==> src/rtl/inst_loader_if.sv <==
// Byte-stream input and instruction-memory write port of the boot loader.
// The loader takes the slave side; the feeding host / memory takes the master side.
interface inst_loader_if #(
  parameter int ADDR_W = 8
) ();
  logic [7:0]        in_data;
  logic              in_valid;
  logic              in_ready;
  logic              imem_we;
  logic [ADDR_W-1:0] imem_addr;
  logic [31:0]       imem_wdata;

  modport slave (
    input  in_data,
    input  in_valid,
    output in_ready,
    output imem_we,
    output imem_addr,
    output imem_wdata
  );

  modport master (
    output in_data,
    output in_valid,
    input  in_ready,
    input  imem_we,
    input  imem_addr,
    input  imem_wdata
  );
endinterface

==> src/rtl/inst_loader.sv <==
// Boot-time instruction loader: parses LEN_HI, LEN_LO, 4*N little-endian data
// bytes and an XOR checksum, writes words sequentially into instruction memory
// and releases the core reset only after a complete, checksum-clean image.
module inst_loader #(
  parameter int ADDR_W = 8
) (
  input  logic         clk,
  input  logic         rst,
  inst_loader_if.slave bus,
  input  logic         start,
  output logic         cpu_rst_n,
  output logic         done,
  output logic         err
);

  typedef enum logic [2:0] {
    S_LEN_HI = 3'd0,
    S_LEN_LO = 3'd1,
    S_DATA   = 3'd2,
    S_CSUM   = 3'd3,
    S_DONE   = 3'd4,
    S_ERR    = 3'd5
  } state_t;

  // Memory capacity in words; a length equal to this is legal and fills memory.
  localparam logic [31:0] DEPTH = 32'd1 << ADDR_W;

  // Running frame checksum: fold one more byte into the accumulator.
  function automatic logic [7:0] csum_fold(input logic [7:0] acc, input logic [7:0] b);
    return acc ^ b;
  endfunction

  state_t            state_r;
  state_t            state_nxt_s;
  logic [7:0]        len_hi_r;
  logic [ADDR_W:0]   len_r;
  logic [ADDR_W:0]   word_cnt_r;
  logic [ADDR_W:0]   word_inc_s;
  logic [1:0]        byte_cnt_r;
  logic [23:0]       asm_r;
  logic [7:0]        xor_r;
  logic              in_ready_r;
  logic              imem_we_r;
  logic [ADDR_W-1:0] imem_addr_r;
  logic [31:0]       imem_wdata_r;
  logic              done_r;
  logic              err_r;
  logic              accept_s;
  logic              word_done_s;
  logic              restart_s;
  logic              ready_nxt_s;
  logic              done_nxt_s;
  logic              err_nxt_s;
  logic [31:0]       len_ext_s;

  assign accept_s   = bus.in_valid & in_ready_r;
  assign len_ext_s  = {16'd0, len_hi_r, bus.in_data};
  assign word_inc_s = word_cnt_r + {{ADDR_W{1'b0}}, 1'b1};

  assign bus.in_ready   = in_ready_r;
  assign bus.imem_we    = imem_we_r;
  assign bus.imem_addr  = imem_addr_r;
  assign bus.imem_wdata = imem_wdata_r;
  assign done           = done_r;
  assign err            = err_r;
  assign cpu_rst_n      = done_r;

  // State register.
  always_ff @(posedge clk or posedge rst) begin
    if (rst) begin
      state_r <= S_LEN_HI;
    end else begin
      state_r <= state_nxt_s;
    end
  end

  // Next-state decode from the current state and the accepted byte.
  always_comb begin
    state_nxt_s = state_r;
    case (state_r)
      S_LEN_HI: begin
        if (accept_s) state_nxt_s = S_LEN_LO;
        else          state_nxt_s = S_LEN_HI;
      end
      S_LEN_LO: begin
        if (!accept_s)              state_nxt_s = S_LEN_LO;
        else if (len_ext_s > DEPTH) state_nxt_s = S_ERR;
        else if (len_ext_s == 32'd0) state_nxt_s = S_CSUM;
        else                        state_nxt_s = S_DATA;
      end
      S_DATA: begin
        if (accept_s && (byte_cnt_r == 2'd3) && (word_inc_s == len_r)) state_nxt_s = S_CSUM;
        else                                                           state_nxt_s = S_DATA;
      end
      S_CSUM: begin
        if (!accept_s)                state_nxt_s = S_CSUM;
        else if (bus.in_data == xor_r) state_nxt_s = S_DONE;
        else                          state_nxt_s = S_ERR;
      end
      S_DONE: begin
        if (start) state_nxt_s = S_LEN_HI;
        else       state_nxt_s = S_DONE;
      end
      S_ERR: begin
        if (start) state_nxt_s = S_LEN_HI;
        else       state_nxt_s = S_ERR;
      end
      default: state_nxt_s = S_LEN_HI;
    endcase
  end

  // Per-cycle control strobes and next values of the registered status outputs.
  always_comb begin
    word_done_s = 1'b0;
    restart_s   = 1'b0;
    case (state_r)
      S_DATA: begin
        if (accept_s && (byte_cnt_r == 2'd3)) word_done_s = 1'b1;
        else                                  word_done_s = 1'b0;
      end
      S_DONE, S_ERR: begin
        restart_s = start;
      end
      default: begin
        word_done_s = 1'b0;
        restart_s   = 1'b0;
      end
    endcase
    ready_nxt_s = (state_nxt_s != S_DONE) && (state_nxt_s != S_ERR);
    done_nxt_s  = (state_nxt_s == S_DONE);
    err_nxt_s   = (state_nxt_s == S_ERR);
  end

  // Datapath: length capture, word assembly, checksum, counters and write port.
  always_ff @(posedge clk or posedge rst) begin
    if (rst) begin
      len_hi_r     <= 8'd0;
      len_r        <= '0;
      word_cnt_r   <= '0;
      byte_cnt_r   <= 2'd0;
      asm_r        <= 24'd0;
      xor_r        <= 8'd0;
      in_ready_r   <= 1'b1;
      imem_we_r    <= 1'b0;
      imem_addr_r  <= '0;
      imem_wdata_r <= 32'd0;
      done_r       <= 1'b0;
      err_r        <= 1'b0;
    end else begin
      in_ready_r <= ready_nxt_s;
      done_r     <= done_nxt_s;
      err_r      <= err_nxt_s;
      imem_we_r  <= word_done_s;
      if (word_done_s) begin
        imem_addr_r  <= word_cnt_r[ADDR_W-1:0];
        imem_wdata_r <= {bus.in_data, asm_r};
      end
      if (restart_s) begin
        xor_r      <= 8'd0;
        byte_cnt_r <= 2'd0;
        word_cnt_r <= '0;
      end else if (accept_s) begin
        xor_r <= csum_fold(xor_r, bus.in_data);
        case (state_r)
          S_LEN_HI: len_hi_r <= bus.in_data;
          S_LEN_LO: len_r    <= len_ext_s[ADDR_W:0];
          S_DATA: begin
            byte_cnt_r <= byte_cnt_r + 2'd1;
            // Bytes arrive LSB first, so shift in from the top of the word.
            if (byte_cnt_r == 2'd3) word_cnt_r <= word_inc_s;
            else                    asm_r      <= {bus.in_data, asm_r[23:8]};
          end
          default: begin
          end
        endcase
      end
    end
  end

endmodule
==> src/flat_wrapper.sv <==
// flat-port wrapper written by rule: the top's interface ports become plain ports
module inst_loader_flat 
#(
  parameter int ADDR_W = 8
)
  (clk, rst, start, cpu_rst_n, done, err, bus_in_data, bus_in_valid, bus_in_ready, bus_imem_we, bus_imem_addr, bus_imem_wdata);
  inst_loader_if #(.ADDR_W(ADDR_W)) bus_i ();
  input  logic clk;
  input  logic rst;
  input  logic start;
  output logic cpu_rst_n;
  output logic done;
  output logic err;
  input wire logic [$bits(bus_i.in_data)-1:0] bus_in_data;
  input wire logic [$bits(bus_i.in_valid)-1:0] bus_in_valid;
  output wire logic [$bits(bus_i.in_ready)-1:0] bus_in_ready;
  output wire logic [$bits(bus_i.imem_we)-1:0] bus_imem_we;
  output wire logic [$bits(bus_i.imem_addr)-1:0] bus_imem_addr;
  output wire logic [$bits(bus_i.imem_wdata)-1:0] bus_imem_wdata;
  assign bus_i.in_data = bus_in_data;
  assign bus_i.in_valid = bus_in_valid;
  assign bus_in_ready = bus_i.in_ready;
  assign bus_imem_we = bus_i.imem_we;
  assign bus_imem_addr = bus_i.imem_addr;
  assign bus_imem_wdata = bus_i.imem_wdata;
  inst_loader #(.ADDR_W(ADDR_W)) u_core (.clk(clk), .rst(rst), .bus(bus_i), .start(start), .cpu_rst_n(cpu_rst_n), .done(done), .err(err));
endmodule
==> config.mk <==
export PLATFORM = asap7
export DESIGN_NAME = inst_loader_flat
export DESIGN_NICKNAME = d
export VERILOG_FILES = /design/src/rtl/inst_loader_if.sv /design/src/rtl/inst_loader.sv /design/src/flat_wrapper.sv
export SDC_FILE = /design/constraint.sdc
export NUM_CORES = 1
export LEC_CHECK = 0
export ABC_AREA = 1
export BUFFER_PORTS_ARGS = -buffer_cell BUFx2_ASAP7_75t_R
export CAP_MARGIN = 20
export CORE_MARGIN = 1
export CORE_UTILIZATION = 55
export CORNER = TC
export DETAILED_ROUTE_END_ITERATION = 10
export GPL_ROUTABILITY_DRIVEN = 1
export PLACE_DENSITY = 0.79
export SLEW_MARGIN = 20
export SYNTH_ARGS = -nofsm -noshare
export SYNTH_HDL_FRONTEND = slang
export SYNTH_SLANG_ARGS = --single-unit
==> constraint.sdc <==
# times in ps, capacitances in fF
create_clock -name clk -period 1516 [get_ports clk]
set_clock_uncertainty 20 [all_clocks]
set_input_delay 303.2 -clock clk [delete_from_list [all_inputs] [get_ports clk]]
set_output_delay 303.2 -clock clk [all_outputs]
set_load 0.5 [all_outputs]
==> summary.md, run 1 <==
| Metric | Value |
|---|---|
| ANT nets after route | 0 |
| Starting Density | 56.3% |
| Cell count after synthesis | 520 |
| Syn Area/Cell | 0.148 µm² |
| Peak VDD IR | 0.966 mV |
| Hold_buf cts | 0 |
| Layout Nets | 688 |
| Largest net degree at the start of global routing | 83 |
| Worst hold margin | 36.3 ps |
| Ratio of cells with drive above 1 in the final layout | 16.7% |
| Detailed Place HPWL | 937 µm |
| Vias post-DR | 4926 |
| M4 routed WL | 112 µm |
| Setup WS pre-CTS | 821 ps |
| Slew HR | 48.7% |
| CP max-delay cell | BUFx3 |
| Clk slew on worst S/H paths | 32 ps |
| Setup Buffers After CTS | 0 |
| Crit path required time | 1547 ps |
| MaxCap Viol Count | 0 |
| Post-CTS Resized | 0 |
| Grt ovf | 0 |
| Clock root buffer | BUFx4 |
| Setup-failing EPs final | 0 |
| Seq/Total Area, Yosys | 52.7% |
| Clock Power Share | 19.2% |
| Post-synth top cells | DFFASRHQNx1, NOR2x1, INVx1 |
| Internal cell power | 0.000148 W |
| Flop pwr share | 48.6% |
| RSZ-0062 raised after global routing | no |
| Cell taking the most area after synthesis | DFFASRHQNx1 |
| Final min period | 594 ps |
| Slew Limit Fails | 0 |
| Routed WL per cell | 1.68 µm |
| Top cell type's share of synthesized area | 52.7% |
| Die Span Y | 13.8 µm |
| Sw power | 0.0000865 W |
| DRT iter0 DRCs | 181 |
| DRC viols | 0 |
| Total wire length | 1.29 mm |
| Main synth FF type | DFFASRHQNx1 |
| CTS buffer count | 9 |
| Pwr dens | 2600 mW/mm² |
| Critical Path End Type | flop |
| Synthesized area | 76.9 µm² |
| Critical path class | in2reg |
| Startpoint type of the worst setup path | input pin |
| Post-route M2 wirelength | 499 µm |
| Total number of yosys warnings | 1 |
| H-tree depth | 3 |
| Setup TNS Final | 0 ps |
| Critical Path Max Stage Delay | 59 ps |
| Cell row count | 43 |
| CTS Buffer Depth | 2 |
| Top achievable clock speed | 1680 MHz |
| Routability congestion estimate from global placement | 0.549 |
| Fin. Hold Viols | 0 |
| Clock Latency Late Sink | 69 ps |
| GRT Util Overall | 8.67% |
| Final setup margin | 922 ps |
| Worst hold path class | reg2reg |
| Leakage dissipation | 64.3 nW |
| Area grow syn2layout | 17.1% |
| Sw Ratio | 36.9% |
| First-pass GRT wire length | 2.16 mm |
| TritonCTS clock tree | done |
| # diodes | 0 |
| Synth unique cells | 29 |
| Async S/R FF share, synth | 100% |
| Number of global-route vias before repair | 4500 |
| Vias per inst | 6.42 |
| CP Max Fanout | 38 |
| WL M3 | 640 µm |
| PortBufs | 56 |
| Critical-path cell list | BUFx2 > INVx1 > NOR2x2 > AND4x1 > BUFx3 > INVx2 > BUFx12f > BUFx16f > NAND2x1 > AND3x1 |
| Worst Max-Slew Pin Slew | 164 ps |
| Synth area leaders | DFFASRHQNx1, NOR2x1, AO21x1 |
| Most common cell in the netlist | DFFASRHQNx1 |
| # clock sinks | 107 |
| Worst path arrival time | 625 ps |
| Die Area | 191 µm² |
| #FFs+latches synth | 107 |
| Core footprint | 137 µm² |
| Tcrit/Tclk final | 39.2% |
| Logic pwr share | 32.2% |
| Status | completed |
| DR pass1 iterations | 3 |
| DIE WIDTH | 13.8 µm |
| Top Ports | 57 |
logic make-up (layout without fill, tap and decap cells):
kind of cell / after synthesis / in the layout / synth area share, %
flops: 107 / 107 / 52.7
buf+inv: 103 / 158 / 6.92
simple gates: 160 / 160 / 19.7
compound gates: 135 / 135 / 17.7
other cells: 1 / 107 / 0.0569
xor+xnor: 14 / 14 / 2.94
routing by layer:
metal	vias up	GRT usage [%]	part of all wire (%)
M4	43	2.41	8.7
M6	0	0	0
M1	1859	-	-
M5	0	2.99	2.8
M7	-	0	0
M2	2734	20.5	39
M3	290	16.9	50
cell usage in the layout (no fill, tap or decap), types with 3 or more instances in the layout:
cell type,count
AND2x2,5
AND3x1,6
AND4x1,4
AO21x1,73
AO32x1,8
AOI21x1,20
BUFx16f,3
BUFx2,57
BUFx4,9
CKINVDCx5p33,3
DFFASRHQNx1,107
INVx1,77
NAND2x1,23
NAND3x1,4
NOR2x1,89
NOR2x2,5
OA211x2,4
OAI21x1,27
OR3x1,18
TIEHIx1,107
XOR2x2,12
power groups by stage:
stage               clock network, W  logic (W)  registers, W
floorplan                          0  0.0000661      0.000114
detailed placement                 0  0.0000745      0.000117
finish                     0.0000449  0.0000755      0.000114
CTS                        0.0000454  0.0000748      0.000114
global placement                   0  0.0000730      0.000116
global route               0.0000482  0.0000793      0.000115
path summary, 6_finish.rpt:
| path | slack (ps) | startpoint | cells after the start | end |
|---|---|---|---|---|
| max | 922 | bus_in_valid | 10 | u_core.word_cnt_r[0] |
| min | 36 | u_core.asm_r[0] | 1 | u_core.asm_r[0] |
| max reg2reg | 1049 | u_core.byte_cnt_r[0] | 8 | u_core.word_cnt_r[0] |
| min reg2reg | 36 | u_core.asm_r[0] | 1 | u_core.asm_r[0] |
| max in group asynchronous | 1087 | rst | 5 | u_core.xor_r[6] |
| min in group asynchronous | 226 | rst | 2 | u_core.bus.imem_addr[5] |
per-stage QoR:
stage               std cells  utilization, %  area (µm²)  total power [W]
floorplan                 626               -        81.6         0.000180
detailed placement        747            63.3        86.6         0.000191
CTS                       763            65.0        88.9         0.000234
global placement          747            63.3        86.6         0.000189
global route              767            65.9        90.1         0.000243
finish                    767            65.9        90.1         0.000234
area by class of cell:
class	count	area [µm²]
clock inverters	5	1.14
tie cells	107	4.68
clock buffers	11	1.17
flip-flops and latches	107	40.6
repair buffers	62	5.48
inverters	80	3.56
fillers	711	46.6
well taps	86	2.51
multi-input cells	309	31.0
worst max-delay path: cells and delay by family:
kind | cells | cell delay (ps)
buf+inv | 6 | 195
simple gates | 4 | 107
state kept, by name, summed over array words and instances (netlist names):
name                   count
u_core.asm_r              24
u_core.bus.imem_addr       8
u_core.bus.imem_wdata     32
u_core.bus.imem_we         1
u_core.bus.in_ready        1
u_core.byte_cnt_r          2
u_core.cpu_rst_n           1
u_core.err                 1
u_core.len_hi_r            8
u_core.len_r               9
u_core.state_r             3
u_core.word_cnt_r          9
u_core.xor_r               8
Power figures use the tool's default switching activity.
==> inputs of run 2 (changes only) <==
CORE_UTILIZATION = 54   (was 55)
PLACE_DENSITY = 0.8   (was 0.79)
clock period = 490 ps   (was 1516 ps; I/O delays follow)
==> run 2 against run 1 <==
Utilization shrank 1.4 points; global-route usage decreased by 0.29 points; via count decreased by 1.2%.
==> summary.md, run 2 (same netlist as run 1, synthesis figures left out) <==
| Metric | Value |
|---|---|
| Status | completed |
| Top Ports | 57 (unchanged) |
| CP Max Fanout | 19 (-50%) |
| Core footprint | 138 µm² (+0.92%) |
| ANT nets after route | 0 (unchanged) |
| Slew Limit Fails | 0 (unchanged) |
| Max Used Layer | M5 |
| MaxCap Viol Count | 0 (unchanged) |
| Tcrit/Tclk final | 78.1% |
| Crit path required time | 518 ps (-1029 ps) |
| DR pass1 iterations | 4 (+1) |
| CTS buffer count | 9 (unchanged) |
| Routability congestion estimate from global placement | 0.548 (-0.20%) |
| Slew HR | 43.5% (-5.2 points) |
| Post-CTS Resized | 0 (unchanged) |
| Top achievable clock speed | 2610 MHz |
| Die Area | 194 µm² (+1.6%) |
| Max reg flops | 32 (unchanged) |
| Setup Buffers After CTS | 0 (unchanged) |
| Clk slew on worst S/H paths | 32 ps (about the same) |
| Vias post-DR | 4868 (-1.2%) |
| Vias per inst | 6.36 (-1.0%) |
| # diodes | 0 (unchanged) |
| GRT Util Overall | 8.38% (-0.29 points) |
| Final min period | 383 ps |
| Peak VDD IR | 3.38 mV (+250%) |
| Setup WS pre-CTS | 83.6 ps (-738 ps) |
| Startpoint type of the worst setup path | flop |
| Clock root buffer | BUFx4 |
| RSZ-0062 raised after global routing | no |
| Critical path class | reg2reg |
| Worst Max-Slew Pin Slew | 181 ps (+16.7 ps) |
| Clock Latency Late Sink | 68 ps (about the same) |
| WL M3 | 638 µm (-0.31%) |
| CTS Buffer Depth | 2 (unchanged) |
| DRT iter0 DRCs | 107 (-41%) |
| Setup TNS Final | 0 ps (unchanged) |
| First-pass GRT wire length | 2.13 mm (-1.8%) |
| Largest net degree at the start of global routing | 61 (-27%) |
| Area grow syn2layout | 15.7% |
| Leakage dissipation | 62.6 nW (-2.6%) |
| Setup-failing EPs final | 0 (unchanged) |
| Detailed Place HPWL | 944 µm (+0.76%) |
| Worst hold path class | reg2reg |
| DIE WIDTH | 13.9 µm (+0.79%) |
| Ratio of cells with drive above 1 in the final layout | 16.6% (-0.12 points) |
| TritonCTS clock tree | done |
| PortBufs | 56 (unchanged) |
| Power Total | 0.000725 W (+210%) |
| M4 routed WL | 114 µm (+1.8%) |
| Grt ovf | 0 (unchanged) |
| Final setup margin | 107 ps (-815 ps) |
| H-tree depth | 3 (unchanged) |
| Starting Density | 55.8% (-0.51 points) |
| Number of global-route vias before repair | 4484 (-0.36%) |
| Most frequent cells in the layout | DFFASRHQNx1, TIEHIx1, NOR2x1 |
| Final core occ | 64.5% (-1.4 points) |
| Cell row count | 43 (unchanged) |
| Total wire length | 1.28 mm (-1.1%) |
| Hold_buf cts | 0 (unchanged) |
| # clock sinks | 107 (unchanged) |
| Die Span Y | 13.9 µm (+0.79%) |
| Critical Path End Type | flop |
| Post-route M2 wirelength | 489 µm (-2.0%) |
| Layout Nets | 688 (unchanged) |
| Worst path arrival time | 411 ps (-214 ps) |
| DRC viols | 0 (unchanged) |
| Fin. Hold Viols | 0 (unchanged) |
| Routed WL per cell | 1.66 µm (-0.96%) |
| Pwr dens | 8140 mW/mm² (+210%) |
run 2: cell types whose count changed in the layout (fill, tap and decap cells not counted), moves of 2 or more:
cell / before / now
BUFx10: 0 / 2
BUFx16f: 3 / 0
BUFx3: 2 / 4
CKINVDCx5p33: 3 / 0
run 2: per-stage QoR:
| stage | area, µm² | std cells | hold WS (ps) |
|---|---|---|---|
| after floorplan | 81.6 | 626 | 36.7 |
| after global placement | 87.1 | 751 | 38.6 |
| after detailed placement | 87.1 | 751 | 39.3 |
| after CTS | 89.0 | 766 | 37.5 |
| after global routing | 89.0 | 766 | 35.4 |
| final | 89.0 | 766 | 37.2 |
run 2: path summary, 6_finish.rpt:
| check | start | end | slack, ps | cells after the start |
|---|---|---|---|---|
| max in group asynchronous | rst | u_core.xor_r[2] | 280 | 3 |
| max | u_core.state_r[2] | u_core.asm_r[6] | 107 | 7 |
| min reg2reg | u_core.asm_r[0] | u_core.asm_r[0] | 37 | 1 |
| min | u_core.asm_r[0] | u_core.asm_r[0] | 37 | 1 |
| min in group asynchronous | rst | u_core.bus.imem_wdata[4] | 45 | 2 |
| max reg2reg | u_core.state_r[2] | u_core.asm_r[6] | 107 | 7 |
run 2: cell type report:
type	instances	area [µm²]
Tap cell	86	2.51
Timing Repair Buffer	62	4.78
Sequential cell	107	40.6
Inverter	80	3.56
Clock inverter	5	0.758
Multi-Input combinational cell	309	31.0
Clock buffer	10	1.12
Tie cell	107	4.68
Fill cell	741	48.9
run 2: report_power, final:
group	switching, W	internal (W)	leakage, nW	total, W
combinational	0.000120	0.000112	42.0	0.000232
clock	0.0000899	0.0000488	2.07	0.000139
sequential	0.0000580	0.000296	18.6	0.000354
total	0.000268	0.000457	62.6	0.000725
run 2: layer usage:
metal  global-route usage [%]  vias up
M4                       1.93       38
M1                          -     1857
M7                          0        -
M5                       2.50        0
M6                          0        0
M3                       17.1      260
M2                       19.6     2713
run 2: critical path, stage by stage (launching register included):
cell and delay, ps:
DFFASRHQNx1 83, INVx1 33, NOR2x1 23, AND3x1 33
INVx2 40, NOR2x2 52, BUFx3 53, OAI21x1 18
==> inputs of run 3 (changes only) <==
ABC_AREA = 0   (was 1)
CORE_UTILIZATION = 55   (was 54)
PLACE_DENSITY = 0.79   (was 0.8)
clock period = 370 ps   (was 490 ps; I/O delays follow)
==> run 3 against run 2 <==
Synthesized cell count fell by 2.7%; first-iteration DRC count rose by 7.5%; critical path type unchanged; final area barely moved; die area fell by 1.4%; register-to-register slack got worse by 72 ps; synthesized area rose by 0.19%; highest routed layer unchanged; clock power rose by 26%; flip-flop and latch count did not move; critical endpoint is now u_core.word_cnt_r[8]; sequential share of layout area barely moved.
==> summary.md, run 3 <==
| Metric | Value |
|---|---|
| Cell taking the most area after synthesis | DFFASRHQNx1 |
| Critical path class | reg2reg |
| Critical-path cell list | OR5x1 > BUFx3 > OR3x1 > OR2x2 > OR3x1 > OAI21x1 |
| WL M3 | 639 µm (+0.16%) |
| Vias per inst | 6.50 (+2.3%) |
| Instance count on the critical path | 6 (-1) |
| Main synth FF type | DFFASRHQNx1 |
| Crit path required time | 398 ps (-120 ps) |
| Die Area | 191 µm² (-1.4%) |
| Top Ports | 57 (unchanged) |
| #FFs+latches synth | 107 (unchanged) |
| Fin. Hold Viols | 0 (unchanged) |
| Tcrit/Tclk final | 90.4% (+12 points) |
| Worst reg2reg startpoint | u_core.word_cnt_r[2] |
| Leakage dissipation | 62.2 nW (-0.72%) |
| Most frequent cells in the layout | DFFASRHQNx1, TIEHIx1, OA21x2 |
| Flop pwr share | 46.8% (-2.1 points) |
| Max reg flops | 32 (unchanged) |
| DRT iter0 DRCs | 115 (+7.5%) |
| # clock sinks | 107 (unchanged) |
| Worst hold path class | in2async |
| Detailed Place HPWL | 933 µm (-1.3%) |
| Total number of yosys warnings | 1 (unchanged) |
| TritonCTS clock tree | done |
| Vias post-DR | 4900 (+0.66%) |
| Clock Latency Late Sink | 67 ps (about the same) |
| MaxCap Viol Count | 0 (unchanged) |
| RSZ-0062 raised after global routing | no |
| Hold_buf cts | 0 (unchanged) |
| CTS Buffer Depth | 2 (unchanged) |
| R2r setup slk | 35 ps (-72 ps) |
| Worst Max-Slew Pin Slew | 136 ps (-44.8 ps) |
| Worst path arrival time | 362 ps (-49 ps) |
| Ratio of cells with drive above 1 in the final layout | 34.4% (+18 points) |
| CP Max Fanout | 7 (-12) |
| Crit path max-delay family | simple AND/OR/NAND/NOR gates |
| Worst setup path start | u_core.word_cnt_r[2] |
| Number of global-route vias before repair | 4423 (-1.4%) |
| Post-route M2 wirelength | 496 µm (+1.4%) |
| Setup-failing EPs final | 0 (unchanged) |
| DR pass1 iterations | 2 (-2) |
| Sw power | 0.000293 W (+9.3%) |
| Syn Area/Cell | 0.152 µm² (+3.0%) |
| M4 routed WL | 126 µm (+11%) |
| Clk slew on worst S/H paths | 31 ps (-2 ps) |
| Grt ovf | 0 (unchanged) |
| Top cell type's share of synthesized area | 52.6% (-0.10 points) |
| FF-to-FF path depth | 6 (-1) |
| PortBufs | 56 (unchanged) |
| # diodes | 0 (unchanged) |
| Logic pwr share | 33.6% (+1.6 points) |
| Pwr dens | 10000 mW/mm² (+23%) |
| Layout Nets | 676 (-1.7%) |
| Setup TNS Final | 0 ps (unchanged) |
| Async S/R FF share, synth | 100% (unchanged) |
| Cell row count | 43 (unchanged) |
| Clock Power Share | 19.6% (+0.5 points) |
| Seq/Total Area, Yosys | 52.6% (-0.10 points) |
| Post-CTS Resized | 0 (unchanged) |
| GRT Util Overall | 8.58% (+0.20 points) |
| Setup Buffers After CTS | 0 (unchanged) |
| Die Span Y | 13.8 µm (-0.70%) |
| DIE WIDTH | 13.8 µm (-0.70%) |
| Synth unique cells | 33 (+14%) |
| CP endpoint | u_core.word_cnt_r[8] |
| Starting Density | 56.4% (+0.62 points) |
| Cell count after synthesis | 506 (-2.7%) |
| Slew Limit Fails | 0 (unchanged) |
| Synthesized area | 77.1 µm² (+0.19%) |
| CP max-delay cell | DFFASRHQNx1 |
| Core footprint | 137 µm² (-0.91%) |
| Top achievable clock speed | 2990 MHz (+14%) |
| Largest net degree at the start of global routing | 45 (-26%) |
| Clock root buffer | BUFx4 |
| Sw Ratio | 32.8% (-4.2 points) |
| Most common cell in the netlist | DFFASRHQNx1 |
| Area grow syn2layout | 15.5% |
| Routed WL per cell | 1.71 µm (+2.8%) |
| Slew HR | 57.5% (+14 points) |
| Most used cell, CP | OR3x1 |
| DRC viols | 0 (unchanged) |
| FF/Latch Area | 40.6 µm² (unchanged) |
| Post-synth top cells | DFFASRHQNx1, OA21x2, NAND2x1 |
| Status | completed |
| Critical Path End Type | flop |
| Final min period | 335 ps (-48.1 ps) |
| Buf/Inv on CP | 1 (-2) |
| H-tree depth | 3 (unchanged) |
| First-pass GRT wire length | 2.16 mm (+1.4%) |
| Peak VDD IR | 3.62 mV (+7.0%) |
| Startpoint type of the worst setup path | flop |
| Total wire length | 1.29 mm (+1.2%) |
| Synth area leaders | DFFASRHQNx1, OA21x2, NAND2x1 |
| CTS buffer count | 9 (unchanged) |
| Fillers | 727 (-1.9%) |
| Routability congestion estimate from global placement | 0.545 (-0.40%) |
| R2r endpoint | u_core.word_cnt_r[8] |
| Area of the multi-input gates | 31.2 µm² (+0.47%) |
| Internal cell power | 0.000600 W (+31%) |
| Critical Path Max Stage Delay | 82 ps (about the same) |
| Power Total | 0.000893 W (+23%) |
| ANT nets after route | 0 (unchanged) |
[run 3: cell type report]
cell class	count	share of cell area [%]
multi-input cells	304	35.0
clock inverters	5	0.524
inverters	63	3.14
flip-flops and latches	107	45.6
well taps	86	2.82
clock buffers	10	1.23
tie cells	107	5.26
repair buffers	72	6.48
[run 3: power groups by stage]
stage | Clock (W) | Combinational (W) | Sequential, W
finish | 0.000175 | 0.000300 | 0.000418
global placement | 0 | 0.000294 | 0.000426
detailed placement | 0 | 0.000298 | 0.000427
floorplan | 0 | 0.000272 | 0.000415
CTS | 0.000177 | 0.000300 | 0.000418
global route | 0.000187 | 0.000314 | 0.000422
[run 3: per-stage QoR]
step	instance area [µm²]	std cells	util, %	hold WS, ps	setup slack, ps
after floorplan	81.7	612	-	36.3	49.3
after global placement	87.5	739	64.0	38.1	42.7
after detailed placement	87.5	739	64.0	38.7	37.8
after CTS	89.0	754	65.1	4.77	37.0
after global routing	89.0	754	65.1	2.11	27.1
final	89.0	754	65.1	1.58	35.4
[run 3: how the worst min path moves through the flow]
stage                       startpoint                       to  slack (ps)  cells after the start
2_1_floorplan  u_core.bus.imem_addr[0]  u_core.bus.imem_addr[0]          36                      1
3_3_place_gp   u_core.bus.imem_addr[0]  u_core.bus.imem_addr[0]          38                      1
3_5_place_dp   u_core.bus.imem_addr[0]  u_core.bus.imem_addr[0]          39                      1
4_1_cts                            rst  u_core.bus.imem_addr[3]           5                      2
5_1_grt                            rst  u_core.bus.imem_addr[3]           2                      2
6_report                           rst  u_core.bus.imem_addr[3]           2                      2
[run 3: routing by layer]
layer	track usage [%]	part of all wire, %
M7	0	0
M6	0	0
M5	2.47	2.2
M4	2.29	9.8
M3	17.2	50
M2	20.3	38
[run 3: cell families after synthesis]
kind of cell              synth area share (%)
other                                   0.0567
buffers and inverters                     6.90
and+or+nand+nor                           18.7
DFF                                       52.6
xor gates and xnor gates                  5.64
AOI/OAI and AO/OA                         16.1
